`config.mk`:
```
export PLATFORM = ihp-sg13g2
export DESIGN_NAME = coin_acceptor_flat
export DESIGN_NICKNAME = d
export VERILOG_FILES = /design/src/rtl/vend_pkg.sv /design/src/rtl/coin_acceptor_if.sv /design/src/rtl/coin_value_decoder.sv /design/src/rtl/coin_acceptor.sv /design/src/flat_wrapper.sv
export SDC_FILE = /design/constraint.sdc
export NUM_CORES = 1
export LEC_CHECK = 0
export BUFFER_PORTS_ARGS = -buffer_cell sg13g2_buf_4
export CORE_MARGIN = 25
export CORE_UTILIZATION = 58
export DETAILED_ROUTE_END_ITERATION = 6
export PLACE_DENSITY = 0.89
export SLEW_MARGIN = 5
export SYNTH_ARGS = -nofsm -noshare
export SYNTH_HDL_FRONTEND = slang
export SYNTH_HIERARCHICAL = 1
export SYNTH_SLANG_ARGS = --single-unit
```
`constraint.sdc`:
```
create_clock -name clk -period 2.1 [get_ports clk]
set_input_delay 0.42 -clock clk [delete_from_list [all_inputs] [get_ports clk]]
set_output_delay 0.42 -clock clk [all_outputs]
set_load 0.01 [all_outputs]
```
`src/rtl/vend_pkg.sv`:
```
// Shared vending constants: coin codes, coin values, acceptor state encoding.
package vend_pkg;
    localparam int CREDIT_W_DEF = 9;

    localparam logic [1:0] COIN_SLUG    = 2'b00;
    localparam logic [1:0] COIN_NICKEL  = 2'b01;
    localparam logic [1:0] COIN_DIME    = 2'b10;
    localparam logic [1:0] COIN_QUARTER = 2'b11;

    localparam int VAL_NICKEL  = 5;
    localparam int VAL_DIME    = 10;
    localparam int VAL_QUARTER = 25;

    typedef enum logic [1:0] {
        ST_IDLE,
        ST_COLLECT,
        ST_VEND,
        ST_RETURN
    } state_e;
endpackage

```
`src/rtl/coin_acceptor_if.sv`:
```
// Coin / purchase / change-handshake bundle between the vending front end and its environment.
interface coin_acceptor_if #(
    parameter int CREDIT_W = vend_pkg::CREDIT_W_DEF
);
    logic                coin_valid;
    logic [1:0]          coin_type;
    logic                coin_accept;
    logic                coin_reject;
    logic [CREDIT_W-1:0] price;
    logic                vend_req;
    logic                cancel;
    logic [CREDIT_W-1:0] credit;
    logic                vend;
    logic                insufficient;
    logic [CREDIT_W-1:0] change;
    logic                change_valid;
    logic                change_ack;

    modport slave (
        input  coin_valid, coin_type, price, vend_req, cancel, change_ack,
        output coin_accept, coin_reject, credit, vend, insufficient, change, change_valid
    );

    modport master (
        output coin_valid, coin_type, price, vend_req, cancel, change_ack,
        input  coin_accept, coin_reject, credit, vend, insufficient, change, change_valid
    );
endinterface

```
`src/rtl/coin_value_decoder.sv`:
```
// Combinational coin code to cent value; slugs decode to zero with valid low.
module coin_value_decoder
    import vend_pkg::*;
#(
    parameter int CREDIT_W = CREDIT_W_DEF
) (
    input  logic [1:0]          coin_type,
    output logic [CREDIT_W-1:0] value,
    output logic                valid
);
    always_comb begin
        value = '0;
        valid = 1'b1;
        case (coin_type)
            COIN_NICKEL:  value = CREDIT_W'(VAL_NICKEL);
            COIN_DIME:    value = CREDIT_W'(VAL_DIME);
            COIN_QUARTER: value = CREDIT_W'(VAL_QUARTER);
            default:      valid = 1'b0;
        endcase
    end
endmodule

```
`src/rtl/coin_acceptor.sv`:
```
// Coin credit accumulator: credits coins, charges purchases, hands change to the dispenser.
module coin_acceptor
    import vend_pkg::*;
#(
    parameter int MAX_CREDIT = 495,
    parameter int CREDIT_W   = CREDIT_W_DEF
) (
    input  logic            clk,
    input  logic            rst,
    coin_acceptor_if.slave  bus
);
    localparam logic [CREDIT_W:0] MAX_C = (CREDIT_W+1)'(MAX_CREDIT);

    state_e              state_q, state_d;
    logic [CREDIT_W-1:0] credit_q, credit_d;
    logic [CREDIT_W-1:0] change_q, change_d;
    logic                change_valid_q, change_valid_d;
    logic                vend_q, vend_d;
    logic                insufficient_q, insufficient_d;
    logic                coin_accept_q, coin_accept_d;
    logic                coin_reject_q, coin_reject_d;

    logic [CREDIT_W-1:0] coin_val;
    logic                coin_ok;
    logic [CREDIT_W:0]   sum;

    coin_value_decoder #(.CREDIT_W(CREDIT_W)) u_dec (
        .coin_type (bus.coin_type),
        .value     (coin_val),
        .valid     (coin_ok)
    );

    // One extra bit so credit + coin never wraps before the limit check.
    assign sum = {1'b0, credit_q} + {1'b0, coin_val};

    always_comb begin
        state_d        = state_q;
        credit_d       = credit_q;
        change_d       = change_q;
        change_valid_d = change_valid_q;
        vend_d         = 1'b0;
        insufficient_d = 1'b0;
        coin_accept_d  = 1'b0;
        coin_reject_d  = 1'b0;
        case (state_q)
            ST_IDLE, ST_COLLECT: begin
                if (bus.cancel && credit_q != '0) begin
                    change_d       = credit_q;
                    credit_d       = '0;
                    change_valid_d = 1'b1;
                    state_d        = ST_RETURN;
                    coin_reject_d  = bus.coin_valid;
                end else if (bus.vend_req) begin
                    coin_reject_d = bus.coin_valid;
                    if (bus.price != '0 && credit_q >= bus.price) begin
                        change_d = credit_q - bus.price;
                        credit_d = '0;
                        vend_d   = 1'b1;
                        state_d  = ST_VEND;
                    end else begin
                        insufficient_d = 1'b1;
                    end
                end else if (bus.coin_valid) begin
                    if (coin_ok && sum <= MAX_C) begin
                        credit_d      = sum[CREDIT_W-1:0];
                        coin_accept_d = 1'b1;
                        state_d       = ST_COLLECT;
                    end else begin
                        coin_reject_d = 1'b1;
                    end
                end
            end
            ST_VEND: begin
                coin_reject_d = bus.coin_valid;
                if (change_q != '0) begin
                    change_valid_d = 1'b1;
                    state_d        = ST_RETURN;
                end else begin
                    state_d = ST_IDLE;
                end
            end
            ST_RETURN: begin
                coin_reject_d = bus.coin_valid;
                if (bus.change_ack && change_valid_q) begin
                    change_valid_d = 1'b0;
                    change_d       = '0;
                    state_d        = ST_IDLE;
                end
            end
            default: state_d = ST_IDLE;
        endcase
    end

    always_ff @(posedge clk or posedge rst) begin
        if (rst) begin
            state_q        <= ST_IDLE;
            credit_q       <= '0;
            change_q       <= '0;
            change_valid_q <= 1'b0;
            vend_q         <= 1'b0;
            insufficient_q <= 1'b0;
            coin_accept_q  <= 1'b0;
            coin_reject_q  <= 1'b0;
        end else begin
            state_q        <= state_d;
            credit_q       <= credit_d;
            change_q       <= change_d;
            change_valid_q <= change_valid_d;
            vend_q         <= vend_d;
            insufficient_q <= insufficient_d;
            coin_accept_q  <= coin_accept_d;
            coin_reject_q  <= coin_reject_d;
        end
    end

    assign bus.credit       = credit_q;
    assign bus.change       = change_q;
    assign bus.change_valid = change_valid_q;
    assign bus.vend         = vend_q;
    assign bus.insufficient = insufficient_q;
    assign bus.coin_accept  = coin_accept_q;
    assign bus.coin_reject  = coin_reject_q;
endmodule

```
`src/flat_wrapper.sv`:
```
// flat-port wrapper written by rule: the top's interface ports become plain ports
module coin_acceptor_flat import vend_pkg::*;
#(
    parameter int MAX_CREDIT = 495,
    parameter int CREDIT_W   = CREDIT_W_DEF
)
  (clk, rst, bus_coin_valid, bus_coin_type, bus_price, bus_vend_req, bus_cancel, bus_change_ack, bus_coin_accept, bus_coin_reject, bus_credit, bus_vend, bus_insufficient, bus_change, bus_change_valid);
  coin_acceptor_if #(.CREDIT_W(CREDIT_W)) bus_i ();
  input  logic clk;
  input  logic rst;
  input wire logic [$bits(bus_i.coin_valid)-1:0] bus_coin_valid;
  input wire logic [$bits(bus_i.coin_type)-1:0] bus_coin_type;
  input wire logic [$bits(bus_i.price)-1:0] bus_price;
  input wire logic [$bits(bus_i.vend_req)-1:0] bus_vend_req;
  input wire logic [$bits(bus_i.cancel)-1:0] bus_cancel;
  input wire logic [$bits(bus_i.change_ack)-1:0] bus_change_ack;
  output wire logic [$bits(bus_i.coin_accept)-1:0] bus_coin_accept;
  output wire logic [$bits(bus_i.coin_reject)-1:0] bus_coin_reject;
  output wire logic [$bits(bus_i.credit)-1:0] bus_credit;
  output wire logic [$bits(bus_i.vend)-1:0] bus_vend;
  output wire logic [$bits(bus_i.insufficient)-1:0] bus_insufficient;
  output wire logic [$bits(bus_i.change)-1:0] bus_change;
  output wire logic [$bits(bus_i.change_valid)-1:0] bus_change_valid;
  assign bus_i.coin_valid = bus_coin_valid;
  assign bus_i.coin_type = bus_coin_type;
  assign bus_i.price = bus_price;
  assign bus_i.vend_req = bus_vend_req;
  assign bus_i.cancel = bus_cancel;
  assign bus_i.change_ack = bus_change_ack;
  assign bus_coin_accept = bus_i.coin_accept;
  assign bus_coin_reject = bus_i.coin_reject;
  assign bus_credit = bus_i.credit;
  assign bus_vend = bus_i.vend;
  assign bus_insufficient = bus_i.insufficient;
  assign bus_change = bus_i.change;
  assign bus_change_valid = bus_i.change_valid;
  coin_acceptor #(.MAX_CREDIT(MAX_CREDIT), .CREDIT_W(CREDIT_W)) u_core (.clk(clk), .rst(rst), .bus(bus_i));
endmodule
```
`ihp-sg13g2_excerpts/config.mk`:
```
# Excerpt of ihp-sg13g2/config.mk
# A value set with ?= is a default, which the design's own settings replace.
export DONT_USE_CELLS += \
sg13g2_lgcp_1 \
sg13g2_sighold \
sg13g2_slgcp_1 \
sg13g2_dfrbp_2
export MIN_ROUTING_LAYER    ?= Metal2
export MAX_ROUTING_LAYER    ?= Metal5
```
`ihp-sg13g2_excerpts/tech.lef`:
```
# Excerpt of ihp-sg13g2/lef/sg13g2_tech.lef
LAYER Metal2
  TYPE ROUTING ;
  DIRECTION VERTICAL ;
  PITCH 0.48 ;
  WIDTH 0.20 ;
END Metal2
LAYER Metal3
  TYPE ROUTING ;
  DIRECTION HORIZONTAL ;
  PITCH 0.42 ;
  WIDTH 0.20 ;
END Metal3
LAYER Metal4
  TYPE ROUTING ;
  DIRECTION VERTICAL ;
  PITCH 0.48 ;
  WIDTH 0.20 ;
END Metal4
LAYER Metal5
  TYPE ROUTING ;
  DIRECTION HORIZONTAL ;
  PITCH 0.42 ;
  WIDTH 0.20 ;
END Metal5
# Excerpt of ihp-sg13g2/lef/sg13g2_stdcell.lef
SITE CoreSite
  CLASS CORE ;
  SIZE 0.48 BY 3.78 ;
END CoreSite
```
`ihp-sg13g2_excerpts/setRC.tcl`:
```
# Excerpt of ihp-sg13g2/setRC.tcl
# kohm/um and pF/um, for estimates until the routed wires are extracted.
set_layer_rc -layer Metal2 -resistance 2.53519E-03 -capacitance 1.69121E-04
set_layer_rc -layer Metal3 -resistance 1.54329E-03 -capacitance 1.82832E-04
set_layer_rc -layer Metal4 -resistance 6.31424E-04 -capacitance 1.66454E-04
set_layer_rc -layer Metal5 -resistance 6.84051E-04 -capacitance 8.57431E-05
set_wire_rc -signal -resistance 2.07259E-03 -capacitance 1.73072E-04
set_wire_rc -clock -resistance 2.48603E-03 -capacitance 1.44812E-04
```
`ihp-sg13g2_excerpts/cells.lib`:
```
/* An excerpt, not the whole library; the values are those that the flow read. It holds, for a
   selection of cell families, the type with the most total area after synthesis (run 1). It also
   covers part of the worst setup path after layout (run 1). Delay tables are given for some arcs of
   that path, cut to the rows and columns near its slews and loads. Where several tables fit an
   arc's edges, the slowest sets its delay; tables that set no delay on this path are left out.
   Everything else is left out. */
/* ihp-sg13g2/lib/sg13g2_stdcell_typ_1p20V_25C.lib */
library (sg13g2_stdcell_typ_1p20V_25C) {
  delay_model : table_lookup;
  capacitive_load_unit (1,pf);
  leakage_power_unit : "1pW";
  time_unit : "1ns";
  voltage_unit : "1V";
  nom_temperature : 25;
  nom_voltage : 1.2;
  operating_conditions (sg13g2_stdcell_typ_1p20V_25C) {
    process : 1;
    temperature : 25;
    voltage : 1.2;
  }
  lu_table_template (TIMING_DELAY_7x7ds1) {
    variable_1 : input_net_transition;
    variable_2 : total_output_net_capacitance;
  }
  cell (sg13g2_a21oi_2) {
    area : 14.5152;
    pin (Y) {
      direction : "output";
      function : "!((A1*A2)+B1)";
      timing () {
        related_pin : "A1";
        timing_sense : negative_unate;
        timing_type : combinational;
        cell_fall (TIMING_DELAY_7x7ds1) {
          index_1 ("0.0966, 0.174, 0.3294");
          index_2 ("0.001, 0.0468");
          values ( \
            "0.0637239, 0.17566", \
            "0.0806653, 0.212489", \
            "0.103948, 0.270867" \
          );
        }
      }
    }
    pin (A1) {
      direction : "input";
      capacitance : 0.00581304;
    }
    pin (A2) {
      direction : "input";
      capacitance : 0.00608028;
    }
    pin (B1) {
      direction : "input";
      capacitance : 0.00564011;
    }
  }
  cell (sg13g2_and3_1) {
    area : 12.7008;
    pin (X) {
      direction : "output";
      function : "(A*B*C)";
      timing () {
        related_pin : "A";
        timing_sense : positive_unate;
        timing_type : combinational;
        cell_rise (TIMING_DELAY_7x7ds1) {
          index_1 ("0.174, 0.3294, 0.6408");
          index_2 ("0.001, 0.0234, 0.039");
          values ( \
            "0.144849, 0.222502, 0.266775", \
            "0.178454, 0.258423, 0.302779", \
            "0.226037, 0.313478, 0.357944" \
          );
        }
      }
    }
    pin (A) {
      direction : "input";
      capacitance : 0.00253572;
    }
    pin (B) {
      direction : "input";
      capacitance : 0.00251441;
    }
    pin (C) {
      direction : "input";
      capacitance : 0.00252248;
    }
  }
  cell (sg13g2_buf_2) {
    area : 9.072;
    pin (X) {
      direction : "output";
      function : "A";
      timing () {
        related_pin : "A";
        timing_sense : positive_unate;
        timing_type : combinational;
        cell_fall (TIMING_DELAY_7x7ds1) {
          index_1 ("0.0186, 0.0966");
          index_2 ("0.001, 0.0468");
          values ( \
            "0.0610477, 0.122568", \
            "0.0973287, 0.160149" \
          );
        }
      }
    }
    pin (A) {
      direction : "input";
      capacitance : 0.00261926;
    }
  }
  cell (sg13g2_dfrbpq_1) {
    area : 48.9888;
    cell_leakage_power : 510.516;
    pin (Q) {
      direction : "output";
      function : "IQ";
    }
    pin (CLK) {
      direction : "input";
      capacitance : 0.00276968;
    }
    pin (D) {
      direction : "input";
      capacitance : 0.00141962;
    }
    pin (RESET_B) {
      direction : "input";
      capacitance : 0.00508666;
    }
    ff (IQ,IQN) {
      clear : "RESET_B'";
      clocked_on : "CLK";
      next_state : "D";
    }
  }
  cell (sg13g2_nand2_1) {
    area : 7.2576;
    cell_leakage_power : 81.2456;
    pin (Y) {
      direction : "output";
      function : "!(A*B)";
    }
    pin (A) {
      direction : "input";
      capacitance : 0.00288593;
    }
    pin (B) {
      direction : "input";
      capacitance : 0.00297812;
    }
  }
  cell (sg13g2_nor2_1) {
    area : 7.2576;
    cell_leakage_power : 82.9235;
    pin (Y) {
      direction : "output";
      function : "!(A+B)";
      timing () {
        related_pin : "B";
        timing_sense : negative_unate;
        timing_type : combinational;
        cell_fall (TIMING_DELAY_7x7ds1) {
          index_1 ("0.0186, 0.0966, 0.174, 0.3294");
          index_2 ("0.001, 0.0234");
          values ( \
            "0.0219387, 0.0737406", \
            "0.0431965, 0.119781", \
            "0.0545436, 0.154157", \
            "0.0688692, 0.205559" \
          );
        }
      }
    }
    pin (A) {
      direction : "input";
      capacitance : 0.00304068;
    }
    pin (B) {
      direction : "input";
      capacitance : 0.00291906;
    }
  }
  cell (sg13g2_o21ai_1) {
    area : 9.072;
    cell_leakage_power : 126.64;
    pin (Y) {
      direction : "output";
      function : "!((A1+A2)*B1)";
      timing () {
        related_pin : "A2";
        timing_sense : negative_unate;
        timing_type : combinational;
        cell_rise (TIMING_DELAY_7x7ds1) {
          index_1 ("0.0186, 0.0966");
          index_2 ("0.001, 0.0234, 0.039");
          values ( \
            "0.0584838, 0.216364, 0.323736", \
            "0.0878974, 0.251992, 0.359716" \
          );
        }
      }
      timing () {
        related_pin : "B1";
        timing_sense : negative_unate;
        timing_type : combinational;
        when : "(!A1 * A2)";
        cell_fall (TIMING_DELAY_7x7ds1) {
          index_1 ("0.0186, 0.0966, 0.174");
          index_2 ("0.001, 0.0234");
          values ( \
            "0.0305325, 0.125421", \
            "0.0513187, 0.164905", \
            "0.0623565, 0.198658" \
          );
        }
      }
    }
    pin (A1) {
      direction : "input";
      capacitance : 0.00337155;
    }
    pin (A2) {
      direction : "input";
      capacitance : 0.0033406;
    }
    pin (B1) {
      direction : "input";
      capacitance : 0.00320963;
    }
  }
  cell (sg13g2_or3_1) {
    area : 12.7008;
    pin (X) {
      direction : "output";
      function : "(A+B+C)";
      timing () {
        related_pin : "A";
        timing_sense : positive_unate;
        timing_type : combinational;
        cell_rise (TIMING_DELAY_7x7ds1) {
          index_1 ("0.0186, 0.0966");
          index_2 ("0.001, 0.0234");
          values ( \
            "0.0645564, 0.132197", \
            "0.105442, 0.173477" \
          );
        }
      }
    }
    pin (A) {
      direction : "input";
      capacitance : 0.00259423;
    }
    pin (B) {
      direction : "input";
      capacitance : 0.00252763;
    }
    pin (C) {
      direction : "input";
      capacitance : 0.00240308;
    }
  }
  cell (sg13g2_xnor2_1) {
    area : 14.5152;
    cell_leakage_power : 194.767;
    pin (Y) {
      direction : "output";
      function : "!(A^B)";
    }
    pin (A) {
      direction : "input";
      capacitance : 0.00562179;
    }
    pin (B) {
      direction : "input";
      capacitance : 0.00508831;
    }
  }
}
```
==> Cells and area after synthesis (run 1), for the excerpt's cell types <==
{ "synth_cell_usage": {"columns": ["cell_type", "n", "total_area_um2"], "rows": [
  ["dfrbpq_1", 25, 1224.7],
  ["o21ai_1", 35, 317.5],
  ["xnor2_1", 15, 217.7],
  ["nand2_1", 27, 196.0],
  ["nor2_1", 26, 188.7],
  ["or3_1", 5, 63.5],
  ["a21oi_2", 4, 58.1],
  ["and3_1", 1, 12.7],
  ["buf_2", 1, 9.1],
  ["other types (24)", 150, 1530.9],
  ["total", 289, 3818.9]
]} }

==> Slew, load and delay along the final worst setup path (run 1) <==
Extracted parasitics: loads include the wires, and delays are computed at the effective capacitance, not at the whole load.
{ "layout_launch": {"path_kind": "input to register", "port_arrival_ns": 0.4200} }
{ "layout_path_arcs": {"columns": ["cell_type", "arc", "edge_in_out", "input_wire_delay_ns", "in_slew_ns", "load_pF", "cell_delay_ns", "t_out_ns"], "rows": [
  ["buf_4", "A->X", "rise->rise", 0.0001, 0.0001, 0.0323, 0.0863, 0.5064],
  ["nor2b_1", "B_N->Y", "rise->rise", 0.0002, 0.0466, 0.0111, 0.1431, 0.6496],
  ["nor2_1", "B->Y", "rise->fall", 0.0001, 0.1077, 0.0079, 0.0695, 0.7192],
  ["o21ai_1", "A2->Y", "fall->rise", 0.0000, 0.0568, 0.0169, 0.1868, 0.9060],
  ["a21oi_2", "A1->Y", "rise->fall", 0.0003, 0.1970, 0.0214, 0.1451, 1.0514],
  ["a221oi_1", "B2->Y", "fall->rise", 0.0001, 0.1051, 0.0134, 0.2506, 1.3022],
  ["and3_1", "A->X", "rise->rise", 0.0002, 0.2283, 0.0136, 0.2007, 1.5030],
  ["or3_1", "A->X", "rise->rise", 0.0001, 0.0749, 0.0042, 0.1036, 1.6068],
  ["o21ai_1", "B1->Y", "rise->fall", 0.0000, 0.0309, 0.0120, 0.0818, 1.6886],
  ["buf_2", "A->X", "fall->fall", 0.0001, 0.0898, 0.0332, 0.1380, 1.8267],
  ["a22oi_1", "A1->Y", "fall->rise", 0.0005, 0.0638, 0.0073, 0.1083, 1.9355],
  ["o21ai_1", "B1->Y", "rise->fall", 0.0001, 0.1032, 0.0016, 0.0555, 1.9910]
]} }
{ "layout_capture": {"t_arrival_ns": 1.9910, "required_ns": 2.1772, "path_slack_ns": 0.1862} }

==> impl_metrics.toml, run 1 <==
[run_status]
status = "finished, final reports clean"

[sta]
max_slew_margin_pct = 90.42
worstMarginPinSlew_ns = 0.2402
fanout_violations = 0
finalSetupViolCount = 0
fin_ws_ns = 0.1862
finClkSkew_ns = 0.006617
setup_tns_ns = 0
rsz0062_at_grt = "false"
holdWs_ns = 0.3218
maxSlewViolCount = 0
fin_crit_ns = 1.914
fmax_ghz = 0.5225
hold_viol = 0
post-route-period-util_pct = 91.14

[worst_hold_path]
hp-class = "reg -> reg"
hold_depth = 2

[placed_design]
post-place-ws_ns = 0.01453
dp_cells = 336
dp_hpwl_mm = 6.485
dpl_cell_area_um2 = 4422
finalWeightedCongestion = 0.5241
port_buffers = 39

[die]
coreArea_um2 = 6401
tapCellCount = 0
rows = 21
die_w_um = 131.2
die_h_um = 131.2
dieArea_um2 = 17200
start_util_pct = 59.67
num_io_pins = 40

[cells_and_area]
drive_gt1_share_pct = 15.70
n_antenna_cell = 0
n_fill_cell = 320
multiInputGateArea_um2 = 2331
layout.nets = 360
register_area_um2 = 1225
fin_area_um2 = 4511
fin_cells = 344
area_growth_pct = 18.10
layout_common_cells = "buf_4, o21ai_1, nand2_1, nor2_1, dfrbpq_1"
layout.cells.most_common = "buf_4"

[global_routing]
track_usage_pct = 6.059
grt_pass1_vias = 2056
antenna_found_initial = 0
grt_pass1_wl_mm = 12.49
grt_overflow = 0
grt_max_degree = 9

[logic_synthesis]
synth.top_cell.area_share_pct = 32.07
synthXorXnorAreaFrac_pct = 7.602
yosysSeqAreaShare_pct = 32.07
synth-seq-cells = 25
postSynthCellCount = 289
synth_comb_area_leader = "simple AND/OR/NAND/NOR gates"
ys_warn_count = 5
synthSimpleGateAreaFrac_pct = 29.98
synth_compound_area_share_pct = 18.71
yosys.cell_types.count = 33
ys_top_cells_by_area = "dfrbpq_1, o21ai_1, xnor2_1, nand2_1, nor2_1"
muxShareOfSynthArea_pct = 4.751
synth_top_area_cell = "dfrbpq_1"
syn-cell-area_um2 = 3819
avgSynthCellArea_um2 = 13.22

[detailed_routing]
via_per_inst = 6.233
postRouteAntennaNets = 0
dr.pass1.iters = 4
route.vias.total = 2144
wl_per_cell_um = 22.24
drt_wl_total_mm = 7.651
drtIter0Drc = 130
drc = 0

[clocking]
cts_max_path_buffers = 2
cts_sinks = 25
cts_max_level = 2
clock-root-buffer = "buf_4"
cts_resized = 0
ctsHoldBuffers = 0
insertion_delay_ns = 0.20
cts_inserted_buffers = 5
clkTransAtPathRegs_ns = 0.04
cts_tree = "built"
postCtsSetupRepairBufs = 0

[critical_path]
required_ns = 2.18
worst-setup-path-type = "in -> reg"
crit_arrival_ns = 1.99
critPathLaunchType = "primary input"
endpoint_kind = "flop"
cp_max_fo = 8
worst-r2r-cell-count = 11

[run]
drv_cap = 0

[power_and_ir_drop]
leakagePower_nw = 148.2
powerDensity_nw_per_um2 = 554.7
ir_drop_uv = 3865
[cell type report]
| cell class | count | area share, % |
|---|---|---|
| timing repair buffer | 60 | 16.37 |
| sequential | 25 | 27.15 |
| tie | 4 | 0.6436 |
| clock inverter | 3 | 0.3620 |
| multi-input combinational | 229 | 51.69 |
| inverter | 18 | 2.172 |
| clock buffer | 5 | 1.609 |
[power by group]
| part | switching, mW | internal (mW) |
|---|---|---|
| registers | 0.121 | 0.897 |
| logic | 0.668 | 0.623 |
| clock network | 0.0995 | 0.0922 |
[metal layers]
layer	wire, µm	part of all wire [%]	global-route usage [%]	vias up
Metal2	4405	58	16.78	944
Metal5	0	0	0	-
Metal3	2987	39	8.342	70
Metal4	258	3.4	0.1321	0
Metal1	-	-	-	1130
[registers in the layout (all words and copies together) (netlist names)]
| register | cells |
|---|---|
| u_core/bus.credit | 9 |
| u_core/bus.insufficient | 1 |
| u_core/bus.vend | 1 |
| u_core/bus.coin_accept | 1 |
| u_core/bus.change_valid | 1 |
| u_core/bus.coin_reject | 1 |
| u_core/bus.change | 9 |
| u_core/state_q | 2 |
[critical path, stage by stage]
cell	delay, ns
buf_4	0.09
nor2b_1	0.14
nor2_1	0.07
o21ai_1	0.19
a21oi_2	0.15
a221oi_1	0.25
and3_1	0.20
or3_1	0.10
o21ai_1	0.08
buf_2	0.14
a22oi_1	0.11
o21ai_1	0.06
[cell usage after synthesis (all sizes together)]
library cell	number
nor2	26
nand3b	2
nor4	6
nand4	6
buf	16
a22oi	11
or2	3
tielo	1
and2	6
nor2b	12
inv	18
or3	5
o21ai	35
nand2	28
xor2	5
and4	1
a21oi	13
nand2b	8
nor3	10
a21o	5
nand3	16
and3	1
xnor2	15
dfrbpq	25
a221oi	5
mux2	10
[cells by family after synthesis]
family,Yosys count
other,1
DFF,25
and+or+nand+nor,130
muxes,10
buffers and inverters,34
AOI/OAI and AO/OA,69
xor gates and xnor gates,20
[path summary, 6_finish.rpt]
check / startpoint / endpoint / slack (ns)
min in group asynchronous: rst / u_core/bus.change[8]$_DFFE_PP0P_ / 0.48
max: bus_coin_type[1] / u_core/bus.credit[0]$_DFFE_PP0P_ / 0.19
max reg2reg: u_core/bus.credit[2]$_DFFE_PP0P_ / u_core/bus.credit[0]$_DFFE_PP0P_ / 0.28
min: u_core/bus.change[8]$_DFFE_PP0P_ / u_core/bus.change[8]$_DFFE_PP0P_ / 0.32
max in group asynchronous: rst / u_core/bus.credit[2]$_DFFE_PP0P_ / 1.11
min reg2reg: u_core/bus.change[8]$_DFFE_PP0P_ / u_core/bus.change[8]$_DFFE_PP0P_ / 0.32
[metrics by stage]
stage               total power [mW]  util, %
global placement               2.278    69.08
finish                         2.502    70.46
global route                   2.683    70.46
detailed placement             2.316    69.08
CTS                            2.509    70.46
floorplan                      1.896        -
(Power assumes the default switching activity.)
==> run 2: changes to the inputs <==
CELL_PAD_IN_SITES_DETAIL_PLACEMENT = 1   (was unset)
CELL_PAD_IN_SITES_GLOBAL_PLACEMENT = 1   (was unset)
CORE_UTILIZATION = 44   (was 58)
==> run 2 against run 1 <==
First-iteration DRC count increased by 15%. Wire length increased by 15%. Die area increased by 19%. Hold slack got worse by 0.0039 ns. Register-to-register slack got worse by 0.02 ns. Largest power group unchanged. Highest routed layer unchanged.
==> impl_metrics.toml, run 2 (same netlist as run 1, synthesis figures left out) <==
[run_status]
status = "finished, final reports clean"

[sta]
fin_crit_ns = 1.916
fanout_violations = 0
post-route-period-util_pct = 91.23
worstMarginPinSlew_ns = 0.2490
maxSlewViolCount = 0
max_slew_margin_pct = 90.07
rsz0062_at_grt = "false"
fmax_ghz = 0.5220
finalSetupViolCount = 0
finClkSkew_ns = 0.004127
setup_tns_ns = 0
hold_viol = 0

[global_routing]
grt_pass1_vias = 2144
grt_overflow = 0
grt_pass1_wl_mm = 14.11
track_usage_pct = 6.038
grt_max_degree = 9
antenna_found_initial = 0

[power_and_ir_drop]
powerDensity_nw_per_um2 = 564.2
ir_drop_uv = 4355
leakagePower_nw = 230.4

[critical_path]
critPathLaunchType = "primary input"
endpoint_kind = "flop"
crit_arrival_ns = 1.98
required_ns = 2.16
rrSetupSlack_ns = 0.26
r2r-start = "u_core/bus.credit[2]$_DFFE_PP0P_"
cp_max_fo = 8
worst-r2r-cell-count = 9
worst-setup-path-type = "in -> reg"
timing.rr.end = "u_core/bus.change[6]$_DFFE_PP0P_"

[detailed_routing]
drt_wl_total_mm = 8.810
route.vias.total = 2136
drtIter0Drc = 149
wl_per_cell_um = 25.54
via_per_inst = 6.191
postRouteAntennaNets = 0
drc = 0
dr.pass1.iters = 4

[clocking]
ctsHoldBuffers = 0
cts_tree = "built"
cts_resized = 0
clkTransAtPathRegs_ns = 0.05
cts_inserted_buffers = 5
cts_max_level = 2
insertion_delay_ns = 0.20
postCtsSetupRepairBufs = 0
clock-root-buffer = "buf_4"
cts_sinks = 25
cts_max_path_buffers = 2

[placed_design]
dp_hpwl_mm = 7.491
dpl_cell_area_um2 = 4436
finalWeightedCongestion = 0.4809
port_buffers = 39

[worst_hold_path]
hold_end = "u_core/bus.change_valid$_DFFE_PP0P_"
min_from = "u_core/state_q[1]$_DFFE_PP0P_"
hp-class = "reg -> reg"
hold_depth = 1

[run]
drv_cap = 0

[die]
tapCellCount = 0
die_h_um = 143.2
num_io_pins = 40
rows = 24
coreArea_um2 = 8404
die_w_um = 143.2
start_util_pct = 45.44
dieArea_um2 = 20500

[cells_and_area]
area_growth_pct = 18.72
drive_gt1_share_pct = 15.94
layout.nets = 361
fin_area_um2 = 4534
layout_common_cells = "buf_4, o21ai_1, nand2_1, nor2_1, dfrbpq_1"
layout.cells.most_common = "buf_4"
n_antenna_cell = 0
## run 2: cell types whose count changed in the layout (fill, tap and decap cells not counted), sizes merged
cell  delta
buf      +1
## run 2: worst max path at each step
stage | from | to | slack (ns) | cells past startpoint
after global routing | bus_coin_type[1] | u_core/bus.credit[7]$_DFFE_PP0P_ | 0.03 | 13
after global placement | bus_coin_type[1] | u_core/bus.credit[7]$_DFFE_PP0P_ | 0.09 | 12
final | bus_coin_type[0] | u_core/bus.credit[3]$_DFFE_PP0P_ | 0.18 | 12
after detailed placement | bus_coin_type[1] | u_core/bus.credit[3]$_DFFE_PP0P_ | -0.05 | 12
after CTS | bus_coin_type[1] | u_core/bus.credit[3]$_DFFE_PP0P_ | 0.15 | 12
after floorplan | bus_coin_type[0] | u_core/bus.credit[8]$_DFFE_PP0P_ | 0.16 | 11
## run 2: final cells by class
cell class	instances	area, µm²
fillers	623	3870
multi-input cells	229	2331
flip-flops and latches	25	1225
repair buffers	61	762.0
inverters	18	97.98
clock buffers	5	72.58
tie cells	4	29.03
clock inverters	3	16.33
## run 2: where the power goes
part / switching [mW] / internal [mW]
clock: 0.103 / 0.0923
combinational: 0.690 / 0.640
sequential: 0.134 / 0.897
## run 2: worst max-delay path, stage by stage
cell	delay, ns
buf_4	0.08
nor2b_1	0.15
nor2_1	0.07
nor3_1	0.19
a221oi_1	0.13
a221oi_1	0.28
and3_1	0.20
nor4_1	0.06
a21oi_2	0.11
buf_8	0.11
a22oi_1	0.07
o21ai_1	0.10
## run 2: through the flow
| stage | total power, mW | cells | hold slack, ns | setup slack (ns) | util [%] |
|---|---|---|---|---|---|
| CTS | 2.570 | 344 | 0.3167 | 0.1491 | 53.84 |
| global route | 2.751 | 345 | 0.3376 | 0.02794 | 53.95 |
| global placement | 2.322 | 336 | 0.2952 | 0.09192 | 52.79 |
| floorplan | 1.896 | 292 | 0.3028 | 0.1643 | - |
| finish | 2.558 | 345 | 0.3179 | 0.1841 | 53.95 |
| detailed placement | 2.373 | 336 | 0.3025 | -0.05494 | 52.79 |
## run 2: layer usage
layer | wire (µm) | global-route usage, %
Metal5 | 0 | 0
Metal2 | 5355 | 16.89
Metal3 | 3360 | 8.286
Metal4 | 93 | 0.02298
==> run 3: changes to the inputs <==
CELL_PAD_IN_SITES_DETAIL_PLACEMENT = 0   (was 1)
CELL_PAD_IN_SITES_GLOBAL_PLACEMENT = 2   (was 1)
CORE_UTILIZATION = 36   (was 44)
PLACE_DENSITY = 0.9   (was 0.89)
==> run 3 against run 2 <==
Via count rose by 0.70%. Design area did not move. Die area rose by 14%. Clock power rose by 4%. Final cell count rose by 0.58%. Register-to-register slack improved by 0.02 ns. Critical path type unchanged. Critical endpoint is now u_core/bus.credit[7]$_DFFE_PP0P_. Largest power group unchanged.
==> impl_metrics.toml, run 3 (same netlist as run 1, synthesis figures left out) <==
[critical_path]
r2r-start = "u_core/bus.credit[0]$_DFFE_PP0P_"
critPathLaunch = "bus_coin_type[1]"
required_ns = 2.18
worst-r2r-cell-count = 10
crit_arrival_ns = 1.96
critPathLaunchType = "primary input"
endpoint = "u_core/bus.credit[7]$_DFFE_PP0P_"
timing.rr.end = "u_core/bus.credit[7]$_DFFE_PP0P_"
rrSetupSlack_ns = 0.28
cp_max_fo = 8
endpoint_kind = "flop"
worst-setup-path-type = "in -> reg"

[detailed_routing]
drc = 0
wl_per_cell_um = 24.78
route.vias.total = 2151
via_per_inst = 6.199
drt_wl_total_mm = 8.597
drtIter0Drc = 161
dr.pass1.iters = 4
postRouteAntennaNets = 0

[clocking]
cts_resized = 0
cts_inserted_buffers = 5
cts_max_path_buffers = 2
clkTransAtPathRegs_ns = 0.05
ctsHoldBuffers = 0
postCtsSetupRepairBufs = 0
insertion_delay_ns = 0.20
cts_max_level = 2
cts_sinks = 25
cts_tree = "built"
clock-root-buffer = "buf_4"

[die]
die_h_um = 153
coreArea_um2 = 10050
num_io_pins = 40
dieArea_um2 = 23410
die_w_um = 153
start_util_pct = 38.01
tapCellCount = 0
rows = 26

[worst_hold_path]
hp-class = "reg -> reg"

[sta]
worstMarginPinSlew_ns = 0.2556
fin_crit_ns = 1.885
maxSlewViolCount = 0
finalSetupViolCount = 0
fanout_violations = 0
max_slew_margin_pct = 89.81
rsz0062_at_grt = "false"
finClkSkew_ns = 0.006034
hold_viol = 0
holdWs_ns = 0.3236
post-route-period-util_pct = 89.76
fmax_ghz = 0.5305

[cells_and_area]
n_antenna_cell = 0
drive_gt1_share_pct = 15.85
area_growth_pct = 18.72
fin_area_um2 = 4534
layout.nets = 363
layout.cells.most_common = "buf_4"
layout_common_cells = "buf_4, o21ai_1, nand2_1, nor2_1, dfrbpq_1"

[global_routing]
grt_max_degree = 9
antenna_found_initial = 0
grt_pass1_vias = 2150
grt_pass1_wl_mm = 13.59
track_usage_pct = 5.004
grt_overflow = 0

[power_and_ir_drop]
ir_drop_uv = 4428
leakagePower_nw = 361.5
powerDensity_nw_per_um2 = 558.8

[run_status]
status = "finished, final reports clean"

[placed_design]
port_buffers = 39
finalWeightedCongestion = 0.5060
dp_hpwl_mm = 7.170
dpl_cell_area_um2 = 4436

[run]
drv_cap = 0
[run 3: cell count changes in the layout (fill, tap and decap cells not counted), sizes merged]
cell,previous run,this run
buf,66,68
[run 3: critical path, cell delays in order]
cell and delay, ns:
buf_4 0.09, nor2b_1 0.14, nor2_1 0.07, o21ai_1 0.20, a21oi_2 0.15, mux2_1 0.17
nand3_1 0.07, nand4_1 0.15, o21ai_1 0.18, buf_2 0.16, a22oi_1 0.08, o21ai_1 0.08
[run 3: layout make-up]
class | count | area [µm²]
repair buffers | 63 | 762.0
inverters | 18 | 97.98
clock buffers | 5 | 72.58
multi-input cells | 229 | 2331
clock inverters | 3 | 16.33
fillers | 648 | 5514
tie cells | 4 | 29.03
flip-flops and latches | 25 | 1225
[run 3: stage by stage]
stage	util [%]	setup slack [ns]	setup TNS, ns	cells	power (mW)
after floorplan	-	0.1643	0	292	1.896
after global placement	44.15	0.08336	0	338	2.329
after detailed placement	44.15	-0.01117	-0.01117	338	2.352
after CTS	45.03	0.2018	0	346	2.560
after global routing	45.12	0.03753	0	347	2.736
final	45.12	0.2150	0	347	2.534
[run 3: routing by layer]
metal | wire length, µm | up-vias | GRT usage (%)
Metal4 | 270 | 2 | 0
Metal1 | - | 1134 | -
Metal3 | 3638 | 42 | 7.724
Metal5 | 28 | - | 0
Metal2 | 4659 | 973 | 12.88
[run 3: where the power goes]
part,switching (mW),internal (mW)
Clock,0.111,0.0925
Sequential,0.128,0.897
Combinational,0.677,0.627
Total,0.917,1.62
[run 3: worst min-delay path by stage]
stage,from,endpoint,cells past startpoint
floorplan,u_core/bus.change[8]$_DFFE_PP0P_,u_core/bus.change[8]$_DFFE_PP0P_,2
global placement,u_core/bus.change[8]$_DFFE_PP0P_,u_core/bus.change[8]$_DFFE_PP0P_,2
detailed placement,u_core/bus.change[8]$_DFFE_PP0P_,u_core/bus.change[8]$_DFFE_PP0P_,2
CTS,u_core/bus.change[8]$_DFFE_PP0P_,u_core/bus.change[8]$_DFFE_PP0P_,2
global route,u_core/bus.change[8]$_DFFE_PP0P_,u_core/bus.change[8]$_DFFE_PP0P_,2
finish,u_core/bus.change[8]$_DFFE_PP0P_,u_core/bus.change[8]$_DFFE_PP0P_,2
